$ cat src/rtl/fb_write_scheduler.sv
// Framebuffer write-port scheduler: full-frame clear engine, SPI host and pattern sources, minimum write spacing.
// Optional build macro FBSCHED_RR_EN selects round-robin host/pattern arbitration instead of fixed host priority.
module fb_write_scheduler #(
    parameter int COORD_W   = 6,
    parameter int COLOR_W   = 12,
    parameter int WRITE_GAP = 16
) (
    input  logic               clk_in,
    input  logic               resetn,
    input  logic               clear_req,
    input  logic [COLOR_W-1:0] clear_color,
    output logic               clear_busy,
    output logic               clear_done,
    input  logic               host_valid,
    output logic               host_ready,
    input  logic [COORD_W-1:0] host_x,
    input  logic [COORD_W-1:0] host_y,
    input  logic [COLOR_W-1:0] host_color,
    input  logic               pat_valid,
    output logic               pat_ready,
    input  logic [COORD_W-1:0] pat_x,
    input  logic [COORD_W-1:0] pat_y,
    input  logic [COLOR_W-1:0] pat_color,
    output logic               write_en,
    output logic [COORD_W-1:0] write_x,
    output logic [COORD_W-1:0] write_y,
    output logic [COLOR_W-1:0] write_color
);

    localparam int GAP_W = (WRITE_GAP > 1) ? $clog2(WRITE_GAP) : 1;
    localparam logic [GAP_W-1:0]   GAP_LOAD   = GAP_W'(WRITE_GAP - 1);
    localparam logic [GAP_W-1:0]   GAP_ZERO   = {GAP_W{1'b0}};
    localparam logic [GAP_W-1:0]   GAP_ONE    = GAP_W'(1);
    localparam logic [COORD_W-1:0] COORD_ZERO = {COORD_W{1'b0}};
    localparam logic [COORD_W-1:0] COORD_ONE  = COORD_W'(1);
    localparam logic [COORD_W-1:0] COORD_MAX  = {COORD_W{1'b1}};

    typedef enum logic [1:0] {
        ST_IDLE  = 2'd0,
        ST_GAP   = 2'd1,
        ST_CLEAR = 2'd2
    } state_t;

    state_t             state_r;
    logic [GAP_W-1:0]   gap_cnt_r;
    logic [COLOR_W-1:0] clear_color_r;
    logic [COORD_W-1:0] clr_x_r;
    logic [COORD_W-1:0] clr_y_r;
    logic               clear_accept_s;
    logic               slot_idle_s;
    logic               last_pixel_s;

`ifdef FBSCHED_RR_EN
    logic last_host_r;
`endif

    // Clear acceptance, free IDLE slot for host/pattern, and end-of-frame detection.
    always_comb begin
        clear_accept_s = resetn && clear_req && !clear_busy &&
                         ((state_r == ST_IDLE) || (state_r == ST_GAP));
        slot_idle_s    = resetn && (state_r == ST_IDLE) && !clear_busy && !clear_accept_s;
        last_pixel_s   = (clr_x_r == COORD_MAX) && (clr_y_r == COORD_MAX);
    end

    // Grant arbitration between host and pattern; a pending clear blocks both.
    always_comb begin
        host_ready = 1'b0;
        pat_ready  = 1'b0;
        if (slot_idle_s) begin
`ifdef FBSCHED_RR_EN
            if (host_valid && (!pat_valid || !last_host_r)) begin
                host_ready = 1'b1;
            end else if (pat_valid) begin
                pat_ready = 1'b1;
            end else begin
                host_ready = 1'b0;
            end
`else
            if (host_valid) begin
                host_ready = 1'b1;
            end else if (pat_valid) begin
                pat_ready = 1'b1;
            end else begin
                pat_ready = 1'b0;
            end
`endif
        end else begin
            host_ready = 1'b0;
            pat_ready  = 1'b0;
        end
    end

`ifdef FBSCHED_RR_EN
    // Remembers which requester won the last slot; resets as if pattern went last.
    always_ff @(posedge clk_in) begin
        if (!resetn) begin
            last_host_r <= 1'b0;
        end else if (host_ready) begin
            last_host_r <= 1'b1;
        end else if (pat_ready) begin
            last_host_r <= 1'b0;
        end
    end
`endif

    // Scheduler FSM with registered write port and clear status outputs.
    always_ff @(posedge clk_in) begin
        if (!resetn) begin
            state_r       <= ST_IDLE;
            gap_cnt_r     <= GAP_ZERO;
            clear_busy    <= 1'b0;
            clear_done    <= 1'b0;
            clear_color_r <= {COLOR_W{1'b0}};
            clr_x_r       <= COORD_ZERO;
            clr_y_r       <= COORD_ZERO;
            write_en      <= 1'b0;
            write_x       <= COORD_ZERO;
            write_y       <= COORD_ZERO;
            write_color   <= {COLOR_W{1'b0}};
        end else begin
            write_en   <= 1'b0;
            clear_done <= 1'b0;
            case (state_r)
                ST_IDLE: begin
                    if (clear_busy || clear_accept_s) begin
                        state_r   <= ST_CLEAR;
                        gap_cnt_r <= GAP_ZERO;
                        clr_x_r   <= COORD_ZERO;
                        clr_y_r   <= COORD_ZERO;
                        if (clear_accept_s) begin
                            clear_busy    <= 1'b1;
                            clear_color_r <= clear_color;
                        end
                    end else if (host_ready || pat_ready) begin
                        write_en    <= 1'b1;
                        write_x     <= host_ready ? host_x : pat_x;
                        write_y     <= host_ready ? host_y : pat_y;
                        write_color <= host_ready ? host_color : pat_color;
                        if (WRITE_GAP > 1) begin
                            state_r   <= ST_GAP;
                            gap_cnt_r <= GAP_LOAD;
                        end
                    end
                end
                ST_GAP: begin
                    // A clear arriving here stays pending until the gap expires.
                    if (clear_accept_s) begin
                        clear_busy    <= 1'b1;
                        clear_color_r <= clear_color;
                    end
                    if (gap_cnt_r <= GAP_ONE) begin
                        state_r   <= ST_IDLE;
                        gap_cnt_r <= GAP_ZERO;
                    end else begin
                        gap_cnt_r <= gap_cnt_r - GAP_ONE;
                    end
                end
                ST_CLEAR: begin
                    if (gap_cnt_r == GAP_ZERO) begin
                        write_en    <= 1'b1;
                        write_x     <= clr_x_r;
                        write_y     <= clr_y_r;
                        write_color <= clear_color_r;
                        gap_cnt_r   <= GAP_LOAD;
                        if (last_pixel_s) begin
                            clear_done <= 1'b1;
                            clear_busy <= 1'b0;
                            state_r    <= (WRITE_GAP > 1) ? ST_GAP : ST_IDLE;
                        end else begin
                            clr_x_r <= clr_x_r + COORD_ONE;
                            if (clr_x_r == COORD_MAX) begin
                                clr_y_r <= clr_y_r + COORD_ONE;
                            end
                        end
                    end else begin
                        gap_cnt_r <= gap_cnt_r - GAP_ONE;
                    end
                end
                default: begin
                    state_r    <= ST_IDLE;
                    gap_cnt_r  <= GAP_ZERO;
                    clear_busy <= 1'b0;
                end
            endcase
        end
    end

endmodule
$ cat config.mk
export PLATFORM = ihp-sg13g2
export DESIGN_NAME = fb_write_scheduler
export DESIGN_NICKNAME = d
export VERILOG_FILES = /design/src/rtl/fb_write_scheduler.sv
export SDC_FILE = /design/constraint.sdc
export NUM_CORES = 1
export LEC_CHECK = 0
export BUFFER_PORTS_ARGS = -buffer_cell sg13g2_buf_2
export CORE_MARGIN = 20
export CORE_UTILIZATION = 45
export CTS_CLUSTER_DIAMETER = 80
export DETAILED_ROUTE_END_ITERATION = 12
export PLACE_DENSITY = 0.68
export SLEW_MARGIN = 5
export SYNTH_ARGS = -nofsm -noshare
export SYNTH_HDL_FRONTEND = slang
export SYNTH_SLANG_ARGS = --single-unit
$ cat constraint.sdc
create_clock -name clk_in -period 3.76 [get_ports clk_in]
set_input_delay 0.564 -clock clk_in [delete_from_list [all_inputs] [get_ports clk_in]]
set_output_delay 0.564 -clock clk_in [all_outputs]
set_load 0.01 [all_outputs]
Word-level counts from Yosys, hierarchy flattened
Cells that the tools add are included.

operators by class
  muxes and demuxes = 52
  reductions and logical operators = 23
  magnitude comparators = 1
  equality and inequality tests = 13
  add/sub/neg operators = 3

operators by type and width
  cell                                                                     count
  6-bit 2-to-1 mux                                                         14
  12-bit 2-to-1 mux                                                        6
  12-bit one-hot mux with 2 select lines                                   2
  6-bit one-hot mux with 2 select lines                                    4
  4-bit 2-to-1 mux                                                         4
  1-bit 2-to-1 mux                                                         13
  6-bit by 1-bit adder with 6-bit output, second input constant            2
  6-bit equality test, second input constant                               2
  4-bit one-hot mux with 3 select lines                                    1
  4-bit AND reduction                                                      3
  2-bit 2-to-1 mux                                                         5
  2-bit inequality test, second input constant                             5
  1-bit logical AND                                                        7
  2-bit by 1-bit inequality test with 1-bit output, second input constant  3
  2-bit one-hot mux with 3 select lines                                    1
  3-bit AND reduction                                                      2
  5-bit AND reduction                                                      1
  4-bit by 1-bit <= comparator with 1-bit output, second input constant    1
  4-bit zero test                                                          1
  2-bit nonzero test                                                       2
  4-bit by 1-bit subtractor with 4-bit output, second input constant       1
  1-bit logical OR                                                         3
  3-bit by 1-bit inequality test with 1-bit output, second input constant  1
  1-bit one-hot mux with 3 select lines                                    1
  other kinds (6)                                                          7

word-level totals
  register bits = 57
  output and inout port bits = 29
  input bits = 65
  word-level logic and storage cells = 103

Depth between registers and ports, before layout
  word-level depth = 10
  mapped depth = 7
  gate-level depth less buffers = 5

Least setup slack after synthesis
Ideal clock, no wire load.

  path kind = input -> output
  start point = input port clear_req
  end point = output port host_ready
  arrival time = 1.113 ns
  slack = 2.083 ns
  stages = 5
  required time = 3.196 ns
  buffers on the path = 2
  cells stage by stage = nand3b_1 -> or2_1 -> buf_1 -> buf_1 -> inv_1

on the way
  longest elaborated chain between the ends = 6

ends and longest elaborated chain
  item                             RTL line  text
  from (decl)                      10        input logic clear_req,
  1-bit logical AND (3 in series)  59        clear_accept_s = resetn && clear_req && !clear_busy &&
  1-bit zero test                  61        slot_idle_s = resetn && (state_r == ST_IDLE) && !clear_busy && !clear_accept_s;
  1-bit logical AND                61
  1-bit 2-to-1 mux                 69        if (slot_idle_s) begin
  to (decl)                        15        output logic host_ready,

No other way between the ends.

Worst setup path in the final report
  start point = input port resetn
  end point = output port host_ready

on the way
  longest elaborated chain between the ends = 6
  elaborated cells between the ends (all ways) = 8
  those cells by class = mux: 1; reduce/logical: 7

ends and longest elaborated chain
  item                             RTL line  text
  from (decl)                      9         input logic resetn,
  1-bit logical AND (3 in series)  59
  1-bit zero test                  61
  1-bit logical AND (*)            61
  1-bit 2-to-1 mux (*)             69

Mark *: on every way between the ends. The rest lies on a longest branch, timed or not.

==> summary.txt <==
Timing
  – Setup TNS: 0 ps
  – Max-fanout violation count: 1
  – Fmax: ~0.54 GHz
  – Slew at the pin closest to its max-slew limit: 378 ps
  – Pins Over Slew Limit: 0
  – Tcrit/Tclk final: 0.491
  – Final hold vios: 0
  – Slew margin rel.: 0.849
  – Max Clock Skew: 4.62 ps
  – Final hold slack: roughly 280 ps
  – Tmin final: around 1800 ps
  – RSZ-0062 raised after global routing: false
  – Final Setup Violations: 0

Logic synthesis
  – Dominant synthesized flop cell: dfrbpq_1
  – Post-synthesis sequential area ratio: 0.479
  – Synthesized area per cell: approximately 16 um^2
  – Ys Warns: 1
  – Post-Synthesis Cells: 374
  – Post-synth cell types: 32
  – Synth Register Bits: 57
  – Post-synth top area share: 0.479
  – Cell with the most instances after synthesis: dfrbpq_1
  – Mapped Area: slightly below 6000 um^2
  – Synth area leader: dfrbpq_1
  – Main area contributors after synthesis: dfrbpq_1 48%, o21ai_1 7.3%, a221oi_1 6.5%, a21o_1 5.9%, nand2b_1 4.2%
  – Synth top cells by count: 57 x dfrbpq_1, 47 x o21ai_1, 42 x inv_1

Status
  – Failing checks: max-fanout violations
  – Status: finished, violations left

Critical path
  – Largest delay contributor family on the critical path: simple AND/OR/NAND/NOR gates
  – Critical-path cell list: buf_2 -> buf_1 -> nand3b_1 -> or2_1 -> inv_1 -> buf_2
  – Critical path capture point type: output pin
  – Critical Path Fanout Max: 8
  – Reg-to-Reg Start: state_r[1]$_SDFFE_PN0P_
  – FF-to-FF End: clr_y_r[3]$_SDFFE_PN0P_
  – CP Launch Type: input pin
  – Worst EP required: 3200 ps
  – Critical path's most frequent cell: buf_2
  – WS Path Type: input pin to output pin
  – R2R depth: 6
  – Crit-path max cell delay: between 200 and 250 ps
  – Reg2reg setup slack: roughly 2200 ps
  – CP Buf/Inv Count: 4
  – Slowest CP cell: or2_1
  – CP Data Arrival Time: 1280 ps

Clock network
  – Cts bufs inserted: 17
  – Cts repair resizes: 0
  – Sinks on Clock Net: 57
  – Cts hold-fix bufs: 0
  – CTS tree: done
  – CTS Buffer Depth: 2
  – CTS root buf: buf_4
  – H-Tree Depth: 4
  – Clk Latency, worst-skew pair: roughly 320 ps
  – CTS clk-pin slew, worst paths: about 30 ps
  – Setup Buffers After CTS: 0

Global route
  – Vias in the first global route: between 3000 and 4000
  – All-Layer GR Usage: 0.0770
  – Grt ovf: 0
  – Largest net degree at the start of global routing: 17
  – Initial antenna violation count: 0
  – First-pass GRT wire length: slightly above 20 mm

Placed design
  – GP Congestion: roughly 0.55
  – Dpl cells: approximately 530
  – DP HPWL: between 10 and 15 mm
  – PortBufs: 93

Routing
  – Routed Antenna Nets: 0
  – Initial DRT Pass Iterations: 4
  – Average via count per standard cell: 5.59
  – WL Metal2: about 6.7 mm
  – DRC violations left: 0
  – 1st-iter DRT viols: about 180
  – Highest metal used: Metal5
  – Vias: around 3100
  – DR WL/cell: 24.2 um
  – Metal4 WL post-DR: about 430 um
  – DR WL Metal3: around 6.1 mm
  – Total Wirelength: around 13 mm

Die
  – Die Ht: around 150 um
  – Row cnt: 29
  – Die area: roughly 24000 um^2
  – Initial Util: 0.470
  – Die X: ~150 um
  – Core area: ~12000 um^2
  – I/O Pins: 94
  – Tap Cells: 0

Finish
  – Final Core Density: 0.604
  – Final non-filler cell total: between 500 and 600
  – Final nets: 610
  – Layout cell share with drive strength beyond 1: 0.207
  – P&R area growth vs syn: 28.5%
  – # diodes: 0

Power and ir drop
  – Peak VDD IR: ~3.3 mV
  – Leakage: 341 nW
  – Pwr Density: ~300 nW/um^2

Worst hold path
  – Hold_sp: clear_color_r[7]$_SDFFE_PN0P_
  – Hold endpoint: clear_color_r[7]$_SDFFE_PN0P_
  – Worst hold path depth: 2
  – Hold Path Class: flop to flop

Run
  – Max_cap viols: 0
-- cell families after synthesis --
logic type                after synthesis  share of synthesized area
AOI/OAI and AO/OA                     121                      0.230
and+or+nand+nor                       118                      0.187
DFF                                    57                      0.479
buffers and inverters                  68                     0.0781
muxes                                   4                     0.0124
other                                   1                    0.00124
xor gates and xnor gates                5                     0.0124
-- per-stage QoR --
step	total power, mW	worst slack (ps)	cell area (um^2)
floorplan	1.49	2080	6240
global placement	1.69	1850	7070
detailed placement	1.70	1790	7070
CTS	2.21	1900	7500
global route	2.32	1820	7500
finish	2.20	1910	7500
-- metal layers --
metal / GRT usage / up-vias
Metal5: 0 / -
Metal2: 0.187 / 1365
Metal1: - / 1640
Metal4: 0 / 3
Metal3: 0.128 / 65
-- layout make-up --
| type | instances | area (um^2) |
|---|---|---|
| sequential | 57 | 2790 |
| clock buffer | 17 | 392 |
| multi-input combinational | 248 | 2580 |
| inverter | 42 | 229 |
| tie | 57 | 414 |
| clock inverter | 7 | 38.1 |
| fill | 705 | 4920 |
| timing repair buffer | 122 | 1050 |
-- where the power goes --
| group | internal [mW] | switching, mW |
|---|---|---|
| clock network | 0.325 | 0.180 |
| logic | 0.253 | 0.339 |
| registers | 1.03 | 0.0691 |
-- worst max path at each step --
stage                     depth (start not counted)  startpoint  slack, ps                     endpoint
after detailed placement                          8      resetn       1790      clr_x_r[4]$_SDFFE_PN0P_
final                                             6      resetn       1910                   host_ready
after CTS                                         6      resetn       1900                   host_ready
after global placement                            9      resetn       1850  write_color[3]$_SDFFE_PN0P_
after global routing                              6      resetn       1820                   host_ready
after floorplan                                   5   clear_req       2080                   host_ready
-- state kept, by name, indices dropped and copies added (netlist names), 2 cells and up --
register / cells
clear_color_r: 12
write_color: 12
clr_x_r: 6
clr_y_r: 6
write_x: 6
write_y: 6
gap_cnt_r: 4
state_r: 2
-- layout by cell type, fill, tap and decap left out, types with 5 or more instances in the layout --
master    instances
buf_2            93
dfrbpq_1         57
tiehi            57
inv_1            49
o21ai_1          47
buf_1            29
nand2b_1         27
a21o_1           27
a221oi_1         26
nor2_1           21
nand3_1          19
a21oi_1          17
nand2_1          16
buf_8            16
nor2b_1           6
or2_1             5
-- worst reg2reg max path, stage delays in order (launching register included) --
cell      delay, ps
dfrbpq_1        240
nor2b_1         320
buf_1           220
nand2_1         190
or4_1           300
or2_1           130
o21ai_1          70
Note: power is estimated with default switching activity, not from simulation.
